File: config.mk
export PLATFORM = ihp-sg13g2
export DESIGN_NAME = bin_to_bcd_serial
export DESIGN_NICKNAME = d
export VERILOG_FILES = /design/src/rtl/bcd_pkg.sv /design/src/rtl/bcd_digit_adjust.sv /design/src/rtl/bin_to_bcd_serial.sv
export SDC_FILE = /design/constraint.sdc
export NUM_CORES = 1
export LEC_CHECK = 0
export BUFFER_PORTS_ARGS = -buffer_cell sg13g2_buf_1
export CAP_MARGIN = 15
export CORE_MARGIN = 20
export CORE_UTILIZATION = 30
export CTS_CLUSTER_SIZE = 8
export DETAILED_ROUTE_END_ITERATION = 8
export GPL_TIMING_DRIVEN = 0
export HOLD_SLACK_MARGIN = 0.1
export SYNTH_ARGS = -nofsm -noshare
export SYNTH_HDL_FRONTEND = slang
export SYNTH_SLANG_ARGS = --single-unit
File: constraint.sdc
create_clock -name clk -period 1.9 [get_ports clk]
set_input_delay 0.095 -clock clk [delete_from_list [all_inputs] [get_ports clk]]
set_output_delay 0.095 -clock clk [all_outputs]
set_load 0.005 [all_outputs]
File: src/rtl/bcd_pkg.sv
// ----------------------------------------------------------------------------
// bcd_pkg
// Shared definitions for the serial binary-to-BCD converter:
//   DIGIT_W     - width of one BCD digit
//   state_t     - converter FSM states (IDLE, SHIFT, DONE)
//   min_digits  - smallest digit count able to hold 2^bin_w - 1 in decimal
// ----------------------------------------------------------------------------
package bcd_pkg;

  localparam int DIGIT_W = 4;

  typedef enum logic [1:0] {
    IDLE  = 2'd0,
    SHIFT = 2'd1,
    DONE  = 2'd2
  } state_t;

  // Counts the decimal digits of the largest BIN_W-bit operand.
  function automatic int min_digits(input int bin_w);
    longint unsigned max_v;
    int              n;
    max_v = (bin_w >= 64) ? '1 : ((64'd1 << bin_w) - 64'd1);
    n     = 1;
    max_v = max_v / 10;
    while (max_v != 0) begin
      n     = n + 1;
      max_v = max_v / 10;
    end
    return n;
  endfunction

endpackage

File: src/rtl/bcd_digit_adjust.sv
// ----------------------------------------------------------------------------
// bcd_digit_adjust
// Combinational add-3 correction for one BCD digit ahead of the left shift:
// a digit of 5..9 would become >= 10 after doubling, so 3 is added first.
// Ports:
//   d_in  - accumulator digit before the shift
//   d_out - corrected digit
// ----------------------------------------------------------------------------
module bcd_digit_adjust
  import bcd_pkg::*;
(
  input  logic [DIGIT_W-1:0] d_in,
  output logic [DIGIT_W-1:0] d_out
);

  always_comb begin
    d_out = d_in;
    if (d_in >= DIGIT_W'(5)) begin
      d_out = d_in + DIGIT_W'(3);
    end
  end

endmodule

File: src/rtl/bin_to_bcd_serial.sv
// ----------------------------------------------------------------------------
// bin_to_bcd_serial
// Sequential binary-to-BCD converter (shift-and-add-3, one bit per clock)
// with valid/ready handshakes on both sides.
// Ports:
//   clk, rst_n          - clock, asynchronous active-low reset
//   in_valid/in_ready   - operand handshake, bin_in is the unsigned operand
//   out_valid/out_ready - result handshake, bcd_out is packed BCD (digit 0 =
//                         bits [3:0])
//   busy                - high while converting or holding a result
//   lz_mask             - leading-zero mask, present only when the macro
//                         BIN2BCD_LZ_EN is defined
// ----------------------------------------------------------------------------
module bin_to_bcd_serial
  import bcd_pkg::*;
#(
  parameter int BIN_W  = 8,
  parameter int DIGITS = 3
) (
  input  logic                      clk,
  input  logic                      rst_n,
  input  logic                      in_valid,
  output logic                      in_ready,
  input  logic [BIN_W-1:0]          bin_in,
  output logic                      out_valid,
  input  logic                      out_ready,
  output logic [DIGIT_W*DIGITS-1:0] bcd_out,
  output logic                      busy
`ifdef BIN2BCD_LZ_EN
  ,
  output logic [DIGITS-1:0]         lz_mask
`endif
);

  localparam int ACC_W = DIGIT_W * DIGITS;
  localparam int CNT_W = $clog2(BIN_W + 1);

  if (DIGITS < min_digits(BIN_W)) begin : g_digits_check
    $error("bin_to_bcd_serial: DIGITS too small for BIN_W");
  end

  state_t             state_q, state_d;
  logic [BIN_W-1:0]   opnd_q, opnd_d;
  logic [ACC_W-1:0]   acc_q, acc_d;
  logic [CNT_W-1:0]   cnt_q, cnt_d;
  logic [ACC_W-1:0]   bcd_q, bcd_d;
  logic [ACC_W-1:0]   adj;
  logic [ACC_W-1:0]   acc_shift;

  for (genvar g = 0; g < DIGITS; g++) begin : g_adj
    bcd_digit_adjust u_adj (
      .d_in  (acc_q[g*DIGIT_W +: DIGIT_W]),
      .d_out (adj[g*DIGIT_W +: DIGIT_W])
    );
  end

  // Next operand bit enters the units LSB; the bit leaving the top digit is
  // always zero because DIGITS covers the full operand range.
  assign acc_shift = ACC_W'({adj, opnd_q[BIN_W-1]});

  always_comb begin
    state_d = state_q;
    opnd_d  = opnd_q;
    acc_d   = acc_q;
    cnt_d   = cnt_q;
    bcd_d   = bcd_q;
    case (state_q)
      IDLE: begin
        if (in_valid) begin
          opnd_d  = bin_in;
          acc_d   = '0;
          cnt_d   = CNT_W'(BIN_W);
          state_d = SHIFT;
        end
      end
      SHIFT: begin
        acc_d  = acc_shift;
        opnd_d = opnd_q << 1;
        cnt_d  = cnt_q - CNT_W'(1);
        if (cnt_q == CNT_W'(1)) begin
          bcd_d   = acc_shift;
          state_d = DONE;
        end
      end
      DONE: begin
        if (out_ready) begin
          state_d = IDLE;
        end
      end
      default: state_d = IDLE;
    endcase
  end

  always_ff @(posedge clk or negedge rst_n) begin
    if (!rst_n) begin
      state_q <= IDLE;
      opnd_q  <= '0;
      acc_q   <= '0;
      cnt_q   <= '0;
      bcd_q   <= '0;
    end else begin
      state_q <= state_d;
      opnd_q  <= opnd_d;
      acc_q   <= acc_d;
      cnt_q   <= cnt_d;
      bcd_q   <= bcd_d;
    end
  end

  assign in_ready  = (state_q == IDLE);
  assign out_valid = (state_q == DONE);
  assign busy      = (state_q != IDLE);
  assign bcd_out   = bcd_q;

`ifdef BIN2BCD_LZ_EN
  logic [DIGITS-1:0] lz_q, lz_d, lz_next;
  logic              hi_zero;

  // Bit i is set when digit i and every digit above it are zero; the units
  // digit is never blanked.
  always_comb begin
    lz_next = '0;
    hi_zero = 1'b1;
    for (int i = DIGITS - 1; i >= 1; i--) begin
      hi_zero    = hi_zero && (acc_shift[i*DIGIT_W +: DIGIT_W] == '0);
      lz_next[i] = hi_zero;
    end
  end

  always_comb begin
    lz_d = lz_q;
    if ((state_q == SHIFT) && (cnt_q == CNT_W'(1))) begin
      lz_d = lz_next;
    end
  end

  always_ff @(posedge clk or negedge rst_n) begin
    if (!rst_n) begin
      lz_q <= '0;
    end else begin
      lz_q <= lz_d;
    end
  end

  assign lz_mask = lz_q;
`endif

endmodule

==> results.ini, run 1 <==
[run_status]
status = finished clean

[clocking]
cts_buffers = 9
clk_latency_ns = 0.23
root_buffer = buf_4
h-tree-depth = 3
clkTransAtPathRegs_ns = 0.04
cts_tree = built
clock_sinks = 38
ctsResizeCount = 0
cts_buffer_depth = 2

[drt]
firstDrtPassIters = 4
vias = 1618
route.metal4.wl_um = 79
drc_errors = 0
route.metal3.wl_um = 2681
wirelength_um = 6385
avgViaCountPerCell = 6.199
drtIter0Drc = 87
metal2Wirelength_um = 3625
ant_nets = 0
drt-wirelength-per-cell_um = 24.46

[floorplan]
fp.dieH_um = 144.9
die_area_um2 = 21010
start_util = 0.3094
num_rows = 27
core_um2 = 10680
io_pins = 27
n_tap_cell = 0
die_w_um = 144.9

[sta]
worstMarginPinSlew_ns = 0.2571
drv_fanout = 0
maxSlewViolCount = 0
rsz0062_at_grt = no
hold_viol = 0
tns_ns = 0
period_needed_ns = 1.258
hold_slack_ns = 0.1858
skew_ns = 0.004551
fin_ws_ns = 0.6418
fin_crit_sh = 0.6622
max_freq_mhz = 794.8
setup_viol = 0
slew_headroom = 0.8975

[worst_setup_path]
cp_max_fo = 8
critPathLaunchType = register
crit_family = buffers and inverters
cp_num_buf_inv = 6
critPathKind = register to register
cp_slowest_stage_delay_ns = 0.23
cp.arrival_ns = 1.37
endpoint_kind = register
crit_slowest_cell = dfrbpq_1
required_ns = 2.01
path_cells = inv_1 -> a21o_1 -> buf_2 -> buf_1 -> buf_2 -> buf_1 -> a22oi_1 -> inv_1

[synth]
netlist_area_um2 = 3304
synthCells = 197
synth-seq-cells = 38
syn_nets = 209
ys.warnings.count = 1
synth.yosys.seq_area_share = 0.5636
synth_cell_types = 20
post_synth.cell_area_avg_um2 = 16.77

[power_and_ir_drop]
p_sw_frac = 0.2859
clkPwrFrac = 0.123
p_per_area_nw_per_um2 = 742.8
power.switching_mw = 0.8288
power_frac_seq = 0.580
p_int_mw = 2.070
vdd_drop_max_mv = 3.813
comb_power_share = 0.297
power.leakage_nw = 438.2

[job]
max-cap-violations = 0

[grt]
antenna_found_initial = 0
grt_pass1_wl_um = 10120
grt_pass1_vias = 1602
globalRouteOverflowTotal = 0
grt_max_degree = 9
track_usage = 0.04320

[placed_design]
placed_cell_area_um2 = 3631
dpl.cell_count = 242
place_worst_setup_slack_ns = 0.6593
gp_congestion = 0.4883
hpwl_um = 4687
io_buffers = 26

[cells_and_area]
area.sequential_um2 = 1862
drive_above_1_share = 0.04981
syn_to_final_growth_pct = 18.12
nets = 273
n_fill_cell = 692
design_area_um2 = 3903
instances_no_fill = 261
multi_input_area_um2 = 1263
n_antenna_cell = 0

[hold_path]
min_path_type = input port to register

==> final cells by class <==
class | instances | area share
sequential | 38 | 0.4770
multi-input combinational | 131 | 0.3236
timing repair buffer | 53 | 0.1172
clock buffer | 9 | 0.03347
buffer | 12 | 0.02371
inverter | 16 | 0.02232
clock inverter | 2 | 0.002789
==> worst min-delay path, stage by stage <==
cell and delay (ns):
buf_1 0.06, mux2_1 0.10, mux2_1 0.10
==> through the flow <==
| stage | util | total power [mW] |
|---|---|---|
| detailed placement | 0.3400 | 2.542 |
| global placement | 0.3270 | 2.466 |
| global route | 0.3654 | 3.072 |
| CTS | 0.3654 | 2.912 |
| finish | 0.3654 | 2.899 |
| floorplan | - | 2.237 |
==> sequential cells by signal, summed over array words and instances, names as in the netlist <==
| name | cells |
|---|---|
| acc_q | 12 |
| opnd_q | 8 |
| state_q | 2 |
| bcd_out | 12 |
| cnt_q | 4 |
==> kinds of logic after synthesis <==
group	synth area share
buf+inv	0.05438
xor+xnor	0.008788
simple gates	0.1362
flops	0.5636
mux	0.03296
compound gates	0.2041
==> power groups by stage <==
stage | Clock (mW) | Sequential, mW | Combinational [mW]
2_1_floorplan | 0 | 1.66 | 0.579
3_3_place_gp | 0 | 1.69 | 0.779
3_5_place_dp | 0 | 1.69 | 0.850
4_1_cts | 0.365 | 1.68 | 0.865
5_1_grt | 0.396 | 1.71 | 0.967
6_report | 0.357 | 1.68 | 0.860
==> synth_stat cells (all sizes together) <==
master  count  share of area
mux2        6          0.033
a21o        3          0.012
nor3        9          0.025
a22oi      21          0.069
dfrbpq     38           0.56
nand2b      3         0.0082
buf        12          0.028
nand4       2         0.0066
xnor2       2         0.0088
or4         1         0.0044
o21ai      37           0.10
inv        16          0.026
or2         1         0.0027
nand3       2         0.0055
nand2      18          0.040
nor2b       7          0.020
nor2       11          0.024
a21oi       8          0.022
==> placed cells by master (no fill, tap or decap), drive strengths merged <==
master and n:
a21o 3, a21oi 8, a22oi 21, buf 66
dfrbpq 38, dlygate4sd3 8, inv 18, mux2 6
nand2 18, nand2b 3, nand3 2, nand4 2
nor2 11, nor2b 7, nor3 9, o21ai 37
or2 1, or4 1, xnor2 2
==> path summary, 6_finish.rpt <==
kind / startpoint / to / slack [ns] / cells after the start
max: state_q[0]$_DFFE_PN0P_ / acc_q[8]$_DFFE_PN0P_ / 0.64 / 8
min: bin_in[6] / opnd_q[6]$_DFFE_PN0P_ / 0.19 / 3
max reg2reg: state_q[0]$_DFFE_PN0P_ / acc_q[8]$_DFFE_PN0P_ / 0.64 / 8
min reg2reg: bcd_out[2]$_DFFE_PN0P_ / bcd_out[2]$_DFFE_PN0P_ / 0.28 / 2
max in group asynchronous: rst_n / acc_q[8]$_DFFE_PN0P_ / 1.25 / 3
min in group asynchronous: rst_n / state_q[1]$_DFFE_PN0P_ / 0.26 / 2
==> timing repair <==
item | 4_1_cts | 5_1_grt
endpoints found under the setup margin | 0 | 0
hold buffers | 8 | 0
setup buffers | 0 | 0
endpoints found under the hold margin | 8 | 0
==> routing by layer <==
metal   share of wire  GRT usage
Metal2           0.57     0.1186
Metal3           0.42    0.06141
Metal4          0.012          0
Metal5              0          0
Power figures use the tool's default switching activity.
==> run 2, diff against run 1 <==
==> constraint.sdc (replaced) <==
create_clock -name clk -period 1.2 [get_ports clk]
set_input_delay 0.06 -clock clk [delete_from_list [all_inputs] [get_ports clk]]
set_output_delay 0.06 -clock clk [all_outputs]
set_load 0.005 [all_outputs]
==> run 2 against run 1 <==
Net effect: global-route usage hardly changed; wire length is 0.16% lower; sequential share of layout area is 0.48 points lower; clock power is 58% higher; critical path type is now register to output pin.
==> results.ini, run 2 (synthesis gave the netlist of run 1 again) <==
[run_status]
status = finished clean  ; unchanged

[floorplan]
num_rows = 27  ; unchanged
core_um2 = 10680  ; unchanged
die_w_um = 144.9  ; unchanged
start_util = 0.3094  ; unchanged
fp.dieH_um = 144.9  ; unchanged
n_tap_cell = 0  ; unchanged
io_pins = 27  ; unchanged
die_area_um2 = 21010  ; unchanged

[clocking]
h-tree-depth = 3  ; unchanged
cts_buffer_depth = 2  ; unchanged
root_buffer = buf_4  ; unchanged
clock_sinks = 38  ; unchanged
clk_latency_ns = 0.23  ; about the same
cts_tree = built  ; unchanged
cts_buffers = 9  ; unchanged
clkTransAtPathRegs_ns = 0.04  ; about the same

[placed_design]
io_buffers = 26  ; unchanged
placed_cell_area_um2 = 3631  ; unchanged
hpwl_um = 4687  ; unchanged
dpl.cell_count = 242  ; unchanged
gp_congestion = 0.4883  ; unchanged

[sta]
fin_crit_sh = 0.9134
hold_viol = 0  ; unchanged
maxSlewViolCount = 0  ; unchanged
drv_fanout = 0  ; unchanged
rsz0062_at_grt = no  ; unchanged
max_freq_mhz = 912.4
skew_ns = 0.003412  ; was 0.004551 ns
slew_headroom = 0.8980  ; was 0.8975
worstMarginPinSlew_ns = 0.2558  ; was 0.2571 ns
setup_viol = 0  ; unchanged
hold_slack_ns = 0.1518  ; was 0.1858 ns
period_needed_ns = 1.096

[job]
max-cap-violations = 0  ; unchanged

[worst_setup_path]
cp.arrival_ns = 1.04  ; was 1.37 ns
rr_startpoint = state_q[0]$_DFFE_PN0P_  ; unchanged
ff2ff_path_depth = 8  ; unchanged
regToRegSetupSlack_ns = 0.11  ; was 0.64 ns
endpoint_kind = output pin  ; was register
critPathKind = register to output pin  ; was register to register
r2r-end = cnt_q[0]$_DFFE_PN0P_  ; was acc_q[8]$_DFFE_PN0P_
cp_max_fo = 8  ; unchanged
required_ns = 1.14  ; was 2.01 ns
critPathLaunchType = register  ; unchanged

[grt]
grt_pass1_vias = 1603  ; was 1602
track_usage = 0.04325  ; was 0.04320
grt_max_degree = 9  ; unchanged
antenna_found_initial = 0  ; unchanged
globalRouteOverflowTotal = 0  ; unchanged
grt_pass1_wl_um = 10120  ; unchanged

[cells_and_area]
area.sequential_um2 = 1863  ; was 1862 um2
final_common_cell = buf_1  ; unchanged
n_antenna_cell = 0  ; unchanged
syn_to_final_growth_pct = 19.44  ; was 18.12%
utilization = 0.3695  ; was 0.3654
instances_no_fill = 265  ; was 261
n_fill_cell = 688  ; was 692
mostFrequentLayoutCells = 54 x buf_1, 37 x o21ai_1, 37 x dfrbpq_1  ; was 54 x buf_1, 38 x dfrbpq_1, 37 x o21ai_1
nets = 277  ; was 273
drive_above_1_share = 0.07170  ; was 0.04981
design_area_um2 = 3946  ; was 3903 um2
multi_input_area_um2 = 1268  ; was 1263 um2

[drt]
drt-wirelength-per-cell_um = 24.06  ; was 24.46 um
wirelength_um = 6375  ; was 6385 um
ant_nets = 0  ; unchanged
drtIter0Drc = 78  ; was 87
firstDrtPassIters = 4  ; unchanged
avgViaCountPerCell = 6.128  ; was 6.199
drc_errors = 0  ; unchanged
vias = 1624  ; was 1618

[power_and_ir_drop]
vdd_drop_max_mv = 6.098  ; was 3.813 mV
power.switching_mw = 1.314  ; was 0.8288 mW
p_int_mw = 3.309  ; was 2.070 mW
p_sw_frac = 0.2843  ; was 0.2859
clkPwrFrac = 0.122  ; was 0.123
power.leakage_nw = 436.3  ; was 438.2 nW
comb_power_share = 0.302  ; was 0.297
p_per_area_nw_per_um2 = 1172  ; was 742.8 nW/um2
power_frac_seq = 0.576  ; was 0.580

[hold_path]
hold_end = opnd_q[6]$_DFFE_PN0P_  ; unchanged
worstHoldPathCells = 3  ; unchanged
hp-start = bin_in[6]  ; unchanged
min_path_type = input port to register  ; unchanged

-- run 2: cell types whose count changed in the layout (fill, tap and decap cells not counted) --
cell      delta
buf_2        +4
nand2b_1     -1
nand2b_2     +1
dfrbpq_1     -1
dfrbpq_2     +1
-- run 2: how the worst max path moves through the flow --
stage / depth (start not counted) / endpoint / startpoint
finish: 4 / out_valid / state_q[1]$_DFFE_PN0P_
global route: 4 / out_valid / state_q[1]$_DFFE_PN0P_
CTS: 8 / cnt_q[0]$_DFFE_PN0P_ / state_q[0]$_DFFE_PN0P_
floorplan: 4 / bcd_out[0]$_DFFE_PN0P_ / state_q[0]$_DFFE_PN0P_
global placement: 1 / opnd_q[4]$_DFFE_PN0P_ / rst_n
detailed placement: 5 / bcd_out[4]$_DFFE_PN0P_ / state_q[0]$_DFFE_PN0P_
-- run 2: cell type report --
class / instances / area share
sequential: 38 / 0.4722
multi-input combinational: 131 / 0.3214
timing repair buffer: 57 / 0.1251
clock buffer: 9 / 0.03310
buffer: 12 / 0.02345
inverter: 16 / 0.02207
clock inverter: 2 / 0.002759
-- run 2: critical path, stage by stage, from the launching register on --
cell      delay (ns)
dfrbpq_1        0.24
buf_1           0.12
buf_1           0.16
nor2b_1         0.18
buf_1           0.11
-- run 2: power by group through the flow --
stage               Combinational [mW]  Sequential, mW  Clock (mW)
floorplan                        0.917            2.62           0
detailed placement                1.35            2.68           0
finish                            1.40            2.66       0.563
CTS                               1.38            2.66       0.578
global route                      1.57            2.71       0.627
global placement                  1.23            2.67           0
-- run 2: metrics by stage --
step,power (mW),TNS [ns],setup WS (ns)
floorplan,3.542,0,0.2610
global placement,3.904,-1.471,-0.04457
detailed placement,4.025,-0.4020,-0.04070
CTS,4.622,0,0.02434
global route,4.907,0,0.00003397
finish,4.624,0,0.1040
-- run 2: routing by layer --
metal,up-vias,share of wire,wire length (um),track usage
Metal5,-,0,0,0
Metal4,0,0.027,173,0
Metal3,29,0.41,2634,0.06091
Metal2,739,0.56,3567,0.1194
Metal1,856,-,-,-
-- run 2: timing repair --
action	CTS	global route
pin swaps	1	1
cloned	0	0
hold buffers	8	0
gates resized for setup	3	3
setup buffers	1	3
endpoints found under the setup margin	18	20
endpoints found under the hold margin	8	0
==> run 3, diff against run 2 <==
--- a/config.mk
+++ b/config.mk
@@ -13,6 +13,7 @@
 export DETAILED_ROUTE_END_ITERATION = 8
 export GPL_TIMING_DRIVEN = 0
 export HOLD_SLACK_MARGIN = 0.1
+export PLACE_DENSITY = 0.48
 export SYNTH_ARGS = -nofsm -noshare
 export SYNTH_HDL_FRONTEND = slang
 export SYNTH_SLANG_ARGS = --single-unit
==> run 3 against run 2 <==
Net effect: fmax grew 2.1%; non-clock buffer count unchanged; sequential power about the same; total power is 0.50% lower; sequential cell count stayed put.
==> results.ini, run 3 (synthesis gave the netlist of run 1 again) <==
[placed_design]
gp_congestion = 0.4852  ; was 0.4883
io_buffers = 26  ; unchanged
place_worst_setup_slack_ns = -0.07196  ; was -0.04070 ns
hpwl_um = 4703  ; was 4687 um

[sta]
slew_headroom = 0.9022  ; was 0.8980
hold_slack_ns = 0.1276  ; was 0.1518 ns
drv_fanout = 0  ; unchanged
fin_ws_ns = 0.1265  ; was 0.1040 ns
hold_viol = 0  ; unchanged
worstMarginPinSlew_ns = 0.2453  ; was 0.2558 ns
maxSlewViolCount = 0  ; unchanged
skew_ns = 0.004538  ; was 0.003412 ns
period_needed_ns = 1.073  ; was 1.096 ns
setup_viol = 0  ; unchanged
fin_crit_sh = 0.8946  ; was 0.9134
max_freq_mhz = 931.5  ; was 912.4 MHz
rsz0062_at_grt = no  ; unchanged

[cells_and_area]
area.sequential_um2 = 1863  ; unchanged
n_antenna_cell = 0  ; unchanged
nets = 277  ; unchanged
final_common_cell = buf_1  ; unchanged
syn_to_final_growth_pct = 19.39  ; was 19.44%
n_fill_cell = 706  ; was 688
utilization = 0.3694  ; was 0.3695
mostFrequentLayoutCells = 54 x buf_1, 37 x o21ai_1, 37 x dfrbpq_1  ; unchanged
drive_above_1_share = 0.07170  ; unchanged
multi_input_area_um2 = 1266  ; was 1268 um2

[floorplan]
die_area_um2 = 21010  ; unchanged
die_w_um = 144.9  ; unchanged
start_util = 0.3094  ; unchanged
io_pins = 27  ; unchanged
num_rows = 27  ; unchanged
n_tap_cell = 0  ; unchanged
fp.dieH_um = 144.9  ; unchanged
core_um2 = 10680  ; unchanged

[grt]
use_metal3 = 0.06355  ; was 0.06091
globalRoutemetal2Util = 0.1221  ; was 0.1194
antenna_found_initial = 0  ; unchanged
grt_max_degree = 9  ; unchanged
grt_pass1_vias = 1609  ; was 1603
grt_pass1_wl_um = 10310  ; was 10120 um
track_usage = 0.04458  ; was 0.04325
globalRouteOverflowTotal = 0  ; unchanged
grt_use_metal4 = 0  ; unchanged
grt_busiest_layer = Metal2  ; unchanged

[job]
max-cap-violations = 0  ; unchanged

[worst_setup_path]
cp_max_fo = 8  ; unchanged
r2r-end = acc_q[5]$_DFFE_PN0P_  ; was cnt_q[0]$_DFFE_PN0P_
critPathLaunchType = register  ; unchanged
ff2ff_path_depth = 6  ; was 8
crit_slowest_cell = dfrbpq_1  ; unchanged
cp_slowest_stage_delay_ns = 0.23  ; was 0.24 ns
regToRegSetupSlack_ns = 0.13  ; was 0.11 ns
required_ns = 1.30  ; was 1.14 ns
crit_family = buffers and inverters  ; unchanged
rr_startpoint = state_q[1]$_DFFE_PN0P_  ; was state_q[0]$_DFFE_PN0P_
cp_num_buf_inv = 2  ; was 3
critPathKind = register to register  ; was register to output pin
path_cells = nand2b_1 -> buf_1 -> buf_1 -> nor3_1 -> o21ai_1 -> o21ai_1  ; was buf_1 -> buf_1 -> nor2b_1 -> buf_1
endpoint_kind = register  ; was output pin
cp.arrival_ns = 1.17  ; was 1.04 ns

[drt]
vias = 1568  ; was 1624
firstDrtPassIters = 4  ; unchanged
wirelength_um = 6404  ; was 6375 um
ant_nets = 0  ; unchanged
drt-wirelength-per-cell_um = 24.17  ; was 24.06 um
drtIter0Drc = 57  ; was 78
avgViaCountPerCell = 5.917  ; was 6.128
drc_errors = 0  ; unchanged

[hold_path]
hp-start = bin_in[6]  ; unchanged
worstHoldPathCells = 3  ; unchanged
hold_end = opnd_q[6]$_DFFE_PN0P_  ; unchanged
min_path_type = input port to register  ; unchanged

[clocking]
cts_buffer_depth = 2  ; unchanged
clk_latency_ns = 0.23  ; about the same
clkTransAtPathRegs_ns = 0.04  ; about the same
clock_sinks = 38  ; unchanged
root_buffer = buf_4  ; unchanged
cts_buffers = 9  ; unchanged
cts_tree = built  ; unchanged
h-tree-depth = 3  ; unchanged

[run_status]
status = finished clean  ; unchanged

[power_and_ir_drop]
p_per_area_nw_per_um2 = 1166  ; was 1172 nW/um2
vdd_drop_max_mv = 12.71  ; was 6.098 mV
power.leakage_nw = 433.5  ; was 436.3 nW

run 3: changes by cell type in the layout (fill, tap and decap cells not counted):
| cell | previous run | this run |
|---|---|---|
| nor2_2 | 0 | 1 |
| nand2b_2 | 1 | 0 |
| nand2b_1 | 2 | 3 |
| nor2_1 | 11 | 10 |
run 3: worst max path at each step:
stage	cells past startpoint	slack (ns)	startpoint	to
global route	4	0.008	state_q[1]$_DFFE_PN0P_	out_valid
global placement	1	-0.08	rst_n	opnd_q[0]$_DFFE_PN0P_
floorplan	4	0.26	state_q[0]$_DFFE_PN0P_	bcd_out[0]$_DFFE_PN0P_
CTS	5	0.02	state_q[0]$_DFFE_PN0P_	bcd_out[11]$_DFFE_PN0P_
detailed placement	8	-0.07	state_q[0]$_DFFE_PN0P_	acc_q[10]$_DFFE_PN0P_
finish	6	0.13	state_q[1]$_DFFE_PN0P_	acc_q[5]$_DFFE_PN0P_
run 3: stage by stage:
step | instances | setup TNS [ns] | area [um2] | total power [mW]
CTS | 262 | 0 | 3917 | 4.636
detailed placement | 242 | -0.8952 | 3631 | 4.033
finish | 265 | 0 | 3945 | 4.601
global route | 265 | 0 | 3945 | 4.928
floorplan | 197 | 0 | 3304 | 3.542
global placement | 223 | -2.702 | 3493 | 3.943
run 3: repair_timing:
item | in CTS | in global routing
hold endpoints to repair | 8 | 0
setup buffers | 1 | 3
setup endpoints to repair | 17 | 24
hold buffers | 8 | 0
pin swaps | 1 | 1
resized for setup | 4 | 2
run 3: cell type report:
class / count / share of cell area
inverters: 16 / 0.02208
clock inverters: 2 / 0.002760
clock buffers: 9 / 0.03312
plain buffers: 12 / 0.02346
multi-input cells: 131 / 0.3211
repair buffers: 57 / 0.1251
flip-flops and latches: 38 / 0.4724
run 3: report_power, final:
group	switching, mW	internal, mW	total (mW)
clock	0.287	0.279	0.567
sequential	0.239	2.42	2.66
combinational	0.768	0.609	1.38
run 3: per-layer routing:
layer	vias up	wire, um
Metal1	857	-
Metal2	696	3700
Metal3	15	2639
Metal4	0	63
Metal5	-	0
run 3: worst register-to-register path, stage by stage, from the launching register on:
cell and delay, ns:
dfrbpq_1 0.23, nand2b_1 0.17, buf_1 0.13, buf_1 0.17, nor3_1 0.12, o21ai_1 0.08
o21ai_1 0.05
